$ cat src/rtl/dac_playback_ctrl.sv
// dac_playback_ctrl: audio DAC playback scheduler.
// Prefills the sample FIFO to a programmable level, then pops one sample per
// programmable period into a registered DAC sample. Handles underrun
// (re-buffer or stop), graceful stop at frame end, and host status counters.
module dac_playback_ctrl #(
  parameter int DATA_WIDTH  = 8,
  parameter int DIV_WIDTH   = 16,
  parameter int LEVEL_WIDTH = 13,
  parameter int CNT_WIDTH   = 16
) (
  input  logic                   clk,
  input  logic                   rst_n,
  input  logic                   enable,
  input  logic [DIV_WIDTH-1:0]   rate_div,
  input  logic [LEVEL_WIDTH-1:0] prefill_level,
  input  logic [LEVEL_WIDTH-1:0] fifo_level,
  input  logic                   clear_stats,
  input  logic [DATA_WIDTH-1:0]  s_axis_tdata,
  input  logic                   s_axis_tvalid,
  input  logic                   s_axis_tlast,
  output logic                   s_axis_tready,
  output logic [DATA_WIDTH-1:0]  dac_sample,
  output logic                   sample_strobe,
  output logic [1:0]             state,
  output logic                   underrun,
  output logic [CNT_WIDTH-1:0]   underrun_count,
  output logic [CNT_WIDTH-1:0]   frame_count
);

  typedef enum logic [1:0] {
    IDLE    = 2'd0,
    PREFILL = 2'd1,
    PLAY    = 2'd2,
    DRAIN   = 2'd3
  } state_e;

  localparam logic [DATA_WIDTH-1:0] MIDSCALE = {1'b1, {(DATA_WIDTH-1){1'b0}}};

  state_e                 state_q;
  logic [DIV_WIDTH-1:0]   cnt_q;
  logic [DATA_WIDTH-1:0]  dac_q;
  logic                   strobe_q;
  logic                   und_q;
  logic [CNT_WIDTH-1:0]   ucnt_q, ucnt_d;
  logic [CNT_WIDTH-1:0]   fcnt_q, fcnt_d;

  logic running, tick, pop, und, pop_last;

  // The sample clock only exists while playing or draining; tready is the
  // raw tick so an async reset of state_q drops it immediately.
  assign running  = (state_q == PLAY) || (state_q == DRAIN);
  assign tick     = running && (cnt_q == '0);
  assign pop      = tick && s_axis_tvalid;
  assign und      = tick && !s_axis_tvalid;
  assign pop_last = pop && s_axis_tlast;

  assign s_axis_tready  = tick;
  assign dac_sample     = dac_q;
  assign sample_strobe  = strobe_q;
  assign underrun       = und_q;
  assign state          = state_q;
  assign underrun_count = ucnt_q;
  assign frame_count    = fcnt_q;

  // Playback state machine; underrun has priority over enable in PLAY/DRAIN.
  always_ff @(posedge clk or negedge rst_n) begin
    if (!rst_n) begin
      state_q <= IDLE;
    end else begin
      unique case (state_q)
        IDLE:    if (enable) state_q <= PREFILL;
        PREFILL: begin
          if (!enable)                         state_q <= IDLE;
          else if (fifo_level >= prefill_level) state_q <= PLAY;
        end
        PLAY: begin
          if (und)          state_q <= PREFILL;
          else if (!enable) state_q <= DRAIN;
        end
        DRAIN: begin
          if (und || pop_last) state_q <= IDLE;
          else if (enable)     state_q <= PLAY;
        end
        default: state_q <= IDLE;
      endcase
    end
  end

  // Period down-counter: held at zero outside PLAY/DRAIN so PLAY entry ticks
  // at once; PLAY<->DRAIN leaves the phase untouched. rate_div is only
  // sampled on reload.
  always_ff @(posedge clk or negedge rst_n) begin
    if (!rst_n)       cnt_q <= '0;
    else if (!running) cnt_q <= '0;
    else if (tick)    cnt_q <= rate_div;
    else              cnt_q <= cnt_q - 1'b1;
  end

  // Output sample register: new data on pop, midscale on underrun, else hold.
  always_ff @(posedge clk or negedge rst_n) begin
    if (!rst_n) begin
      dac_q    <= MIDSCALE;
      strobe_q <= 1'b0;
      und_q    <= 1'b0;
    end else begin
      strobe_q <= tick;
      und_q    <= und;
      if (pop)      dac_q <= s_axis_tdata;
      else if (und) dac_q <= MIDSCALE;
    end
  end

  // Counter next-state: clear first, then count this cycle's event.
  always_comb begin
    ucnt_d = clear_stats ? '0 : ucnt_q;
    fcnt_d = clear_stats ? '0 : fcnt_q;
    if (und && (ucnt_d != '1)) ucnt_d = ucnt_d + 1'b1;
    if (pop_last)              fcnt_d = fcnt_d + 1'b1;
  end

  // Status counters: underruns saturate, frames wrap.
  always_ff @(posedge clk or negedge rst_n) begin
    if (!rst_n) begin
      ucnt_q <= '0;
      fcnt_q <= '0;
    end else begin
      ucnt_q <= ucnt_d;
      fcnt_q <= fcnt_d;
    end
  end

endmodule

$ cat config.mk
export PLATFORM = ihp-sg13g2
export DESIGN_NAME = dac_playback_ctrl
export DESIGN_NICKNAME = d
export VERILOG_FILES = /design/src/rtl/dac_playback_ctrl.sv
export SDC_FILE = /design/constraint.sdc
export NUM_CORES = 1
export LEC_CHECK = 0
export ABC_AREA = 1
export BUFFER_PORTS_ARGS = -buffer_cell sg13g2_buf_2
export CORE_MARGIN = 20
export CORE_UTILIZATION = 52
export CTS_CLUSTER_SIZE = 4
export DETAILED_ROUTE_END_ITERATION = 10
export MAX_ROUTING_LAYER = Metal4
export PLACE_DENSITY = 0.82
export SETUP_SLACK_MARGIN = 0.05
export SLEW_MARGIN = 20
export SYNTH_ARGS = -nofsm -noshare
export SYNTH_HDL_FRONTEND = slang
export SYNTH_SLANG_ARGS = --single-unit
$ cat constraint.sdc
create_clock -name clk -period 2.8 [get_ports clk]
set_input_delay 0.42 -clock clk [delete_from_list [all_inputs] [get_ports clk]]
set_output_delay 0.42 -clock clk [all_outputs]
set_load 0.1 [all_outputs]
==> results of run 1 <==
==> kinds of logic after synthesis <==
kind of cell    synth area share, %
buf+inv                        7.92
flops                          53.2
simple gates                   21.6
xor+xnor                       5.78
compound gates                 11.5
==> layout make-up <==
cell class / instances / area (sq um)
Timing Repair Buffer: 131 / 1130
Fill cell: 484 / 3070
Clock buffer: 17 / 392
Multi-Input combinational cell: 231 / 2150
Clock inverter: 4 / 21.8
Sequential cell: 60 / 2940
Inverter: 71 / 386
==> placed cells by master (no fill, tap or decap) <==
cell and count:
buf_2 101, a22oi_1 8, buf_4 1, xnor2_1 15, nand4_1 7, nand3_1 10, nor2_1 37, a21oi_1 23
and3_1 1, nor3_1 9, and2_1 2, nand2_1 53, nand2b_1 5, inv_1 75, a21o_1 3, nor2b_1 7
buf_1 30, xor2_1 7, dfrbpq_1 60, nor2_2 2, buf_8 16, nor3_2 6, nand3b_1 3, o21ai_1 33
==> routing by layer <==
| layer | wire, microns | share of wire [%] | track usage (%) | vias to the layer above |
|---|---|---|---|---|
| Metal5 | 0 | 0 | - | - |
| Metal4 | 192 | 1.6 | 0.185 | 0 |
| Metal3 | 5020 | 43 | 12.0 | 42 |
| Metal2 | 6430 | 55 | 20.5 | 1225 |
| Metal1 | - | - | - | 1506 |
==> metrics by stage <==
stage / setup WS (ps) / total power [uW] / instance area, sq um / utilization (%)
2_1_floorplan: 221 / 1980 / 5520 / -
3_3_place_gp: 321 / 2160 / 6530 / 64.7
3_5_place_dp: 156 / 2180 / 6530 / 64.7
4_1_cts: 144 / 2860 / 6940 / 68.8
5_1_grt: -69.5 / 2970 / 7030 / 69.6
6_report: 238 / 2860 / 7030 / 69.6
==> where the power goes <==
part           internal [uW]  switching, uW
registers               1380           63.0
clock network            434            244
logic                    203            532
==> worst max-delay path, cell delays in order (launching register included) <==
cell and delay (ps):
dfrbpq_1 220, nor2_2 90, nand4_1 160, nor3_2 140
nand4_1 180, nor3_2 120, buf_1 110, nand4_1 150
nor3_2 110, nand4_1 160, nor3_2 160, nand3_1 180
nor3_2 150, nand3_1 180, nor2_1 120, nand3_1 110
nand2_1 60, nand2_1 40
==> registers in the layout (all words and copies together), names as in the netlist <==
signal          flops
dac_sample          8
state               2
underrun_count     16
underrun            1
cnt_q              16
sample_strobe       1
frame_count        16
==> how the worst max path moves through the flow <==
| stage | from | endpoint | slack, ps |
|---|---|---|---|
| after global placement | cnt_q[0] | frame_count[15] | 320 |
| after CTS | cnt_q[0] | frame_count[15] | 140 |
| final | cnt_q[0] | frame_count[15] | 240 |
| after detailed placement | cnt_q[0] | frame_count[15] | 160 |
| after global routing | cnt_q[0] | frame_count[15] | -70 |
| after floorplan | cnt_q[1] | frame_count[15] | 220 |
==> what timing repair did <==
action,in CTS,in global routing
setup buffers,0,11
gates resized for setup,0,1
endpoints found under the setup margin,0,7
endpoints found under the hold margin,0,0
==> qor.csv, run 1 <==
stage,metric,value,unit
floorplan,Die Width,143,microns
synthesis,Mapped Area,5520,sq um
worst_hold_path,worst hold path startpoint,s_axis_tdata[0],
synthesis,"count leader, synth",inv_1,
synthesis,count of different cell masters after synthesis,21,
cts,CTS Buf Count,17,
global_routing,gr usage total,11.0,%
floorplan,Die Span Y,143,microns
cts,clock root buffer,buf_4,
run,MaxCap Viol Count,0,
drt,DRT iter0 DRCs,139,
sta,Worst-Margin Slew,241,ps
global_routing,vias in the first global route,2829,
synthesis,ys flop type,dfrbpq_1,
sta,max-fanout violation count,1,
placed_design,routability congestion estimate,0.746,
placed_design,Buffers on Ports,100,
outcome,outcome,"complete, but fails checks",
sta,final setup vio count,0,
synthesis,cells after synthesis,369,
cts,Clock Sinks,60,
layout,Antenna Diode Count,0,
outcome,failing checks,max-fanout violations,
synthesis,ranking of synthesized cells by area,"dfrbpq_1 53%, inv_1 7.0%, nand2_1 7.0%",
synthesis,YS warnings,1,
synthesis,Commonest cells post-synth,"71 x inv_1, 60 x dfrbpq_1, 53 x nand2_1",
drt,routed len/inst,22.7,microns
layout,Area Overhead vs Synth,27.2,%
synthesis,synthesized net count,425,
critical_path,Worst setup SP type,register,
drt,router iterations before antenna repair,4,
cts,CTS Hold Buffers Added,0,
synthesis,leading area contributor after synthesis,dfrbpq_1,
critical_path,worst r2r src,cnt_q[0],
power_and_ir_drop,Leakage,0.237,uW
drt,number of remaining DRC errors,0,
drt,WL final,11600,microns
sta,setup TNS,0,ps
sta,Final Hold Fails,0,
synthesis,#FFs+latches synth,60,
sta,fin. max-slew vios,0,
worst_hold_path,hold path cells,3,
cts,CTS tree,done,
floorplan,I/O Pins,101,
cts,CTS Buffer Depth,2,
cts,H-tree levels,4,
critical_path,"Req. time, crit path",3010,ps
sta,Worst Skew,3.65,ps
sta,RSZ-0062 raised after global routing,true,
floorplan,starting density of the core,54.7,%
worst_hold_path,Hold Path End,dac_sample[0],
global_routing,grt ovf,0,
critical_path,Reg2Reg Setup Slack,240,ps
sta,Worst Hold Margin,265,ps
drt,Vias,2773,
sta,Rel. slew slack,90.4,%
critical_path,R2R Path End,frame_count[15],
sta,Tcrit/Tclk final,91.5,%
cts,clock slew at reported path FFs,30,ps
global_routing,initial antenna violation count,0,
floorplan,num rows,26,
layout,Total Nets Final,568,
critical_path,R2R depth,17,
layout,share of cells above drive strength 1,24.5,%
placed_design,dpl cells,482,
placed_design,Post-DP HPWL,9430,microns
global_routing,first-pass GRT wire length,17800,microns
floorplan,Core ar.,10100,sq um
critical_path,Crit Path Category,register to register,
sta,minimum clock period,2560,ps
drt,Final ANT Viol Nets,0,
critical_path,crit end category,register,
critical_path,maximum fanout along the worst path,4,
sta,Fmax,390,MHz
critical_path,CP Data Arrival Time,2780,ps
floorplan,Tapcells,0,
floorplan,area of the die,20500,sq um
synthesis,Mapped Avg Cell Area,15.0,sq um
synthesis,area share of the largest cell type after synthesis,53.2,%
cts,latest clock arrival within the worst-skew pair,330,ps
global_routing,largest net degree at the start of global routing,17,
drt,vias per cell,5.39,
synthesis,"Seq/Total Area, Yosys",53.2,%
power_and_ir_drop,Cell Pwr Density,406,nW/um^2
worst_hold_path,Hold Crit Class,primary input to register,
layout,post-route insts no fill,514,
power_and_ir_drop,Max IR drop VDD,6560,uV
Power figures use the tool's default switching activity.
==> run 2, diff against run 1 <==
- CORE_UTILIZATION: 52 -> 45
- PLACE_DENSITY: 0.82 -> 0.73
==> run 2 against run 1 <==
  * The run still ends with max-fanout violations unresolved
  * Total power rose by 0.90%
  * Non-clock buffer count is 12 higher
  * Design area rose by 1.3%
  * Register-to-register slack worse by 160 ps
  * Largest cell class unchanged
  * Sequential power about the same
  * Highest routed layer unchanged
==> qor.csv, run 2 (synthesis results as in run 1) <==
stage,metric,value,unit,change
outcome,outcome,"complete, but fails checks",,
outcome,failing checks,max-fanout violations,,
critical_path,Worst setup SP type,register,,
drt,WL final,11800,microns,+1.2%
sta,Worst-Margin Slew,227,ps,-14.2 ps
cts,clock root buffer,buf_4,,
drt,vias per cell,5.38,,-0.20%
floorplan,Tapcells,0,,unchanged
cts,CTS Hold Buffers Added,0,,unchanged
floorplan,starting density of the core,47.3,%,-7.4 points
sta,Tcrit/Tclk final,97.1,%,+5.6 points
cts,latest clock arrival within the worst-skew pair,320,ps,about the same
cts,CTS Buffer Depth,2,,unchanged
sta,max-fanout violation count,1,,unchanged
power_and_ir_drop,Cell Pwr Density,405,nW/um^2,-0.41%
global_routing,gr usage total,9.76,%,-1.3 points
run,MaxCap Viol Count,0,,unchanged
floorplan,Core ar.,11700,sq um,+16%
cts,Clock Sinks,60,,unchanged
sta,Final Hold Fails,0,,unchanged
sta,Rel. slew slack,90.9,%,+0.57 points
critical_path,Crit Path Category,register to register,,
global_routing,vias in the first global route,2834,,+0.18%
global_routing,grt ovf,0,,unchanged
floorplan,area of the die,22700,sq um,+11%
worst_hold_path,Hold Crit Class,primary input to register,,
sta,RSZ-0062 raised after global routing,true,,
floorplan,Die Width,151,microns,+5.4%
global_routing,largest net degree at the start of global routing,17,,unchanged
floorplan,num rows,28,,+7.7%
sta,Final WS setup,81.5,ps,-156 ps
critical_path,maximum fanout along the worst path,4,,unchanged
placed_design,Post-Place Worst Slack,121,ps,-34.8 ps
power_and_ir_drop,Leakage,0.320,uW,+35%
cts,clock slew at reported path FFs,30,ps,about the same
layout,Total Nets Final,580,,+2.1%
cts,CTS tree,done,,
critical_path,crit end category,register,,
cts,H-tree levels,4,,unchanged
layout,"commonest non-fill, non-tap cell in the layout",buf_2,,
drt,number of remaining DRC errors,0,,unchanged
placed_design,Post-DP HPWL,9260,microns,-1.8%
drt,Vias,2832,,+2.1%
drt,routed len/inst,22.4,microns,-1.1%
placed_design,Buffers on Ports,100,,unchanged
sta,Worst Hold Margin,270,ps,+4.22 ps
floorplan,Die Span Y,151,microns,+5.4%
placed_design,DP Area,6530,sq um,about the same
layout,Antenna Diode Count,0,,unchanged
global_routing,initial antenna violation count,0,,unchanged
sta,fin. max-slew vios,0,,unchanged
critical_path,"Req. time, crit path",3010,ps,about the same
floorplan,I/O Pins,101,,unchanged
drt,router iterations before antenna repair,4,,unchanged
layout,Fill cells,651,,+35%
layout,share of cells above drive strength 1,24.7,%,+0.20 points
sta,Fmax,368,MHz,-5.7%
placed_design,routability congestion estimate,0.708,,-5.2%
drt,DRT iter0 DRCs,152,,+9.4%
layout,Area Overhead vs Synth,28.8,%,
drt,Final ANT Viol Nets,0,,unchanged
sta,Worst Skew,4.77,ps,+1.12 ps
layout,post-route cell area,7120,sq um,+1.3%
cts,CTS Buf Count,17,,unchanged
sta,final setup vio count,0,,unchanged
layout,most frequent cells in the layout,"102 x buf_2, 73 x inv_1, 58 x dfrbpq_1",,
power_and_ir_drop,Max IR drop VDD,5470,uV,-17%
sta,minimum clock period,2720,ps,+156 ps
global_routing,first-pass GRT wire length,17600,microns,-0.77%
critical_path,Reg2Reg Setup Slack,80,ps,-160 ps
critical_path,CP Data Arrival Time,2920,ps,+140 ps
==> run 2: final timing paths <==
check / startpoint / cells past startpoint / endpoint
max in group asynchronous: rst_n / 4 / cnt_q[15]
min reg2reg: dac_sample[3] / 2 / dac_sample[3]
min: s_axis_tdata[6] / 3 / dac_sample[6]
max: cnt_q[0] / 17 / frame_count[15]
min in group asynchronous: rst_n / 1 / underrun_count[6]
max reg2reg: cnt_q[0] / 17 / frame_count[15]
==> run 2: worst max-delay path, cell delays in order, from the launching register on <==
cell      delay [ps]
dfrbpq_2         200
nor2_2            80
nand4_1           90
buf_2            110
nor3_2           120
nand4_1          220
nor3_2           190
nand4_1          130
buf_2            110
nor3_2           130
nand4_1          180
nor3_2           170
nand3_1          230
nor3_2           140
nand3_1          170
nor3_2           170
nand3_1          120
nand2_1           40
==> run 2: what timing repair did <==
| item | CTS | global route |
|---|---|---|
| resized for setup | 0 | 4 |
| endpoints found under the setup margin | 0 | 7 |
| setup buffers | 0 | 23 |
==> run 2: stage by stage <==
stage / util, % / std cells / power [uW] / setup TNS (ps)
global placement: 55.9 / 482 / 2160 / 0
floorplan: - / 369 / 1980 / 0
CTS: 59.4 / 503 / 2860 / 0
global route: 60.9 / 526 / 3010 / -573
finish: 60.9 / 526 / 2880 / 0
detailed placement: 55.9 / 482 / 2170 / 0
==> run 2: area by class of cell <==
type | count | area, sq um | area share (%)
sequential | 60 | 2940 | 41.3
multi-input combinational | 231 | 2150 | 30.2
timing repair buffer | 143 | 1220 | 17.2
clock buffer | 17 | 392 | 5.51
inverter | 71 | 390 | 5.48
clock inverter | 4 | 21.8 | 0.306
==> run 2: power breakdown <==
group	switching, uW	internal [uW]	total, uW
logic	540	221	761
clock network	239	433	673
registers	65.1	1380	1450
==> run 2: routing by layer <==
layer   part of all wire [%]  global-route usage, %  wire [microns]
Metal3                    41                   10.5            4780
Metal4                   2.2                      0             264
Metal2                    57                   18.5            6740
Metal5                     0                      -               0
==> run 3, diff against run 2 <==
- MAX_ROUTING_LAYER: Metal4 -> unset
==> run 3 against run 2 <==
  * The flow still finishes with violations (max-fanout violations)
  * Register-to-register slack barely moved
  * First-iteration DRC count fell by 2.0%
  * Die area did not move
==> qor.csv, run 3 (synthesis results as in run 1) <==
stage,metric,value,unit,change
layout,share of cells above drive strength 1,24.7,%,unchanged
power_and_ir_drop,Int Power,2040,uW,about the same
global_routing,vias in the first global route,2821,,-0.46%
layout,post-layout util,60.9,%,unchanged
critical_path,Worst setup SP type,register,,
layout,post-route insts no fill,526,,unchanged
layout,Total Nets Final,580,,unchanged
power_and_ir_drop,Leakage,0.320,uW,unchanged
floorplan,I/O Pins,101,,unchanged
drt,Vias,2835,,+0.11%
sta,max-fanout violation count,1,,unchanged
sta,Worst Skew,4.53,ps,-0.241 ps
critical_path,Worst Path Buf+Inv,2,,unchanged
sta,Worst Hold Margin,269,ps,-0.690 ps
cts,clock slew at reported path FFs,30,ps,about the same
cts,clock root buffer,buf_4,,
run,MaxCap Viol Count,0,,unchanged
worst_hold_path,Hold Crit Class,primary input to register,,
floorplan,Die Span Y,151,microns,unchanged
sta,Final Hold Fails,0,,unchanged
cts,CTS Buf Count,17,,unchanged
floorplan,starting density of the core,47.3,%,unchanged
power_and_ir_drop,clock power share,23.4,%,about the same
power_and_ir_drop,sw frac,29.4,%,+0.057 points
layout,"commonest non-fill, non-tap cell in the layout",buf_2,,
power_and_ir_drop,Net Sw Power,847,uW,+0.28%
cts,CTS Hold Buffers Added,0,,unchanged
sta,Rel. slew slack,90.9,%,about the same
layout,Antenna Diode Count,0,,unchanged
layout,most frequent cells in the layout,"102 x buf_2, 73 x inv_1, 58 x dfrbpq_1",,
critical_path,"Max stage delay cell, worst path",nand4_1,,
floorplan,Tapcells,0,,unchanged
global_routing,largest net degree at the start of global routing,17,,unchanged
drt,vias per cell,5.39,,+0.11%
power_and_ir_drop,Flop pwr share,50.2,%,about the same
critical_path,CP Data Arrival Time,2920,ps,about the same
sta,Worst-Margin Slew,229,ps,+1.26 ps
placed_design,dpl cells,482,,unchanged
cts,H-tree levels,4,,unchanged
power_and_ir_drop,Max IR drop VDD,5480,uV,+0.15%
layout,Fill cells,651,,unchanged
critical_path,"Req. time, crit path",3010,ps,about the same
cts,CTS tree,done,,
critical_path,worst stage delay on the critical path,230,ps,about the same
drt,DRT iter0 DRCs,149,,-2.0%
critical_path,crit end category,register,,
global_routing,first-pass GRT wire length,17600,microns,-0.24%
sta,minimum clock period,2710,ps,-7.83 ps
cts,latest clock arrival within the worst-skew pair,330,ps,about the same
floorplan,Core ar.,11700,sq um,unchanged
critical_path,critical path cell sequence,nor2_2 -> nand4_1 -> buf_2 -> nor3_2 -> nand4_1 -> nor3_2 -> nand4_1 -> buf_2 -> nor3_2 -> nand4_1 -> nor3_2 -> nand3_1 -> nor3_2 -> nand3_1 -> nor3_2 -> nand3_1 -> nand2_1,,
floorplan,num rows,28,,unchanged
cts,CTS Buffer Depth,2,,unchanged
drt,WL final,11800,microns,+0.20%
critical_path,crit-path leading delay family,simple AND/OR/NAND/NOR gates,,
sta,fin. max-slew vios,0,,unchanged
placed_design,Post-DP HPWL,9260,microns,unchanged
sta,Fmax,369,MHz,+0.29%
critical_path,maximum fanout along the worst path,4,,unchanged
placed_design,Buffers on Ports,100,,unchanged
drt,router iterations before antenna repair,4,,unchanged
critical_path,Crit Path Category,register to register,,
placed_design,routability congestion estimate,0.567,,-20%
power_and_ir_drop,Gate power share,26.4,%,about the same
sta,Final WS setup,89.3,ps,+7.83 ps
drt,number of remaining DRC errors,0,,unchanged
placed_design,Post-Place Worst Slack,121,ps,unchanged
global_routing,initial antenna violation count,0,,unchanged
outcome,outcome,"complete, but fails checks",,
global_routing,gr usage total,6.99,%,-2.8 points
layout,Area Overhead vs Synth,28.8,%,unchanged
critical_path,critical path's most frequent cell,nor3_2,,
floorplan,Die Width,151,microns,unchanged
power_and_ir_drop,Cell Pwr Density,405,nW/um^2,about the same
global_routing,grt ovf,0,,unchanged
sta,Tcrit/Tclk final,96.8,%,-0.28 points
sta,final setup vio count,0,,unchanged
drt,Final ANT Viol Nets,0,,unchanged
cts,Clock Sinks,60,,unchanged
outcome,failing checks,max-fanout violations,,
floorplan,area of the die,22700,sq um,unchanged
sta,RSZ-0062 raised after global routing,true,,
drt,routed len/inst,22.5,microns,+0.20%
-- run 3: cell counts in the layout (fill, tap and decap cells not counted) --
Identical to the previous run, type by type.
-- run 3: final cells by class --
class	instances	area, sq um	area share (%)
clock buffers	17	392	5.51
clock inverters	4	21.8	0.306
inverters	71	390	5.48
multi-input cells	231	2150	30.2
flip-flops and latches	60	2940	41.3
repair buffers	143	1220	17.2
-- run 3: power by group through the flow --
stage	registers, uW	logic (uW)	clock network [uW]
after global placement	1450	711	0
final	1450	762	674
after detailed placement	1460	719	0
after floorplan	1680	306	0
after CTS	1440	725	687
after global routing	1460	828	722
-- run 3: what timing repair did --
item                                    in CTS  in global routing
setup buffers                                0                 23
gates resized for setup                      0                  4
endpoints found under the setup margin       0                  7
-- run 3: per-stage QoR --
stage / area (sq um) / TNS (ps) / power, uW
CTS: 6940 / 0 / 2860
detailed placement: 6530 / 0 / 2170
global route: 7120 / -578 / 3010
finish: 7120 / 0 / 2880
global placement: 6530 / 0 / 2160
floorplan: 5520 / 0 / 1980
-- run 3: tightest hold or removal path, stage by stage --
cell and delay (ps):
buf_2 60, nand2_1 40, o21ai_1 40
-- run 3: layer usage --
metal   part of all wire, %  wire (microns)  up-vias  GRT usage (%)
Metal3                   40            4770       43           10.5
Metal1                    -               -     1533              -
Metal4                  1.7             199        2              0
Metal5                0.034               4        -              0
Metal2                   58            6830     1257           18.4
-- run 3: worst paths after layout --
check / depth (start not counted) / slack (ps) / endpoint / start
setup reg to reg: 17 / 90 / frame_count[15] / cnt_q[0]
max in group asynchronous: 4 / 1680 / cnt_q[15] / rst_n
hold / removal: 3 / 270 / dac_sample[6] / s_axis_tdata[6]
setup / recovery: 17 / 90 / frame_count[15] / cnt_q[0]
hold reg to reg: 2 / 300 / dac_sample[6] / dac_sample[6]
min in group asynchronous: 1 / 340 / underrun_count[6] / rst_n
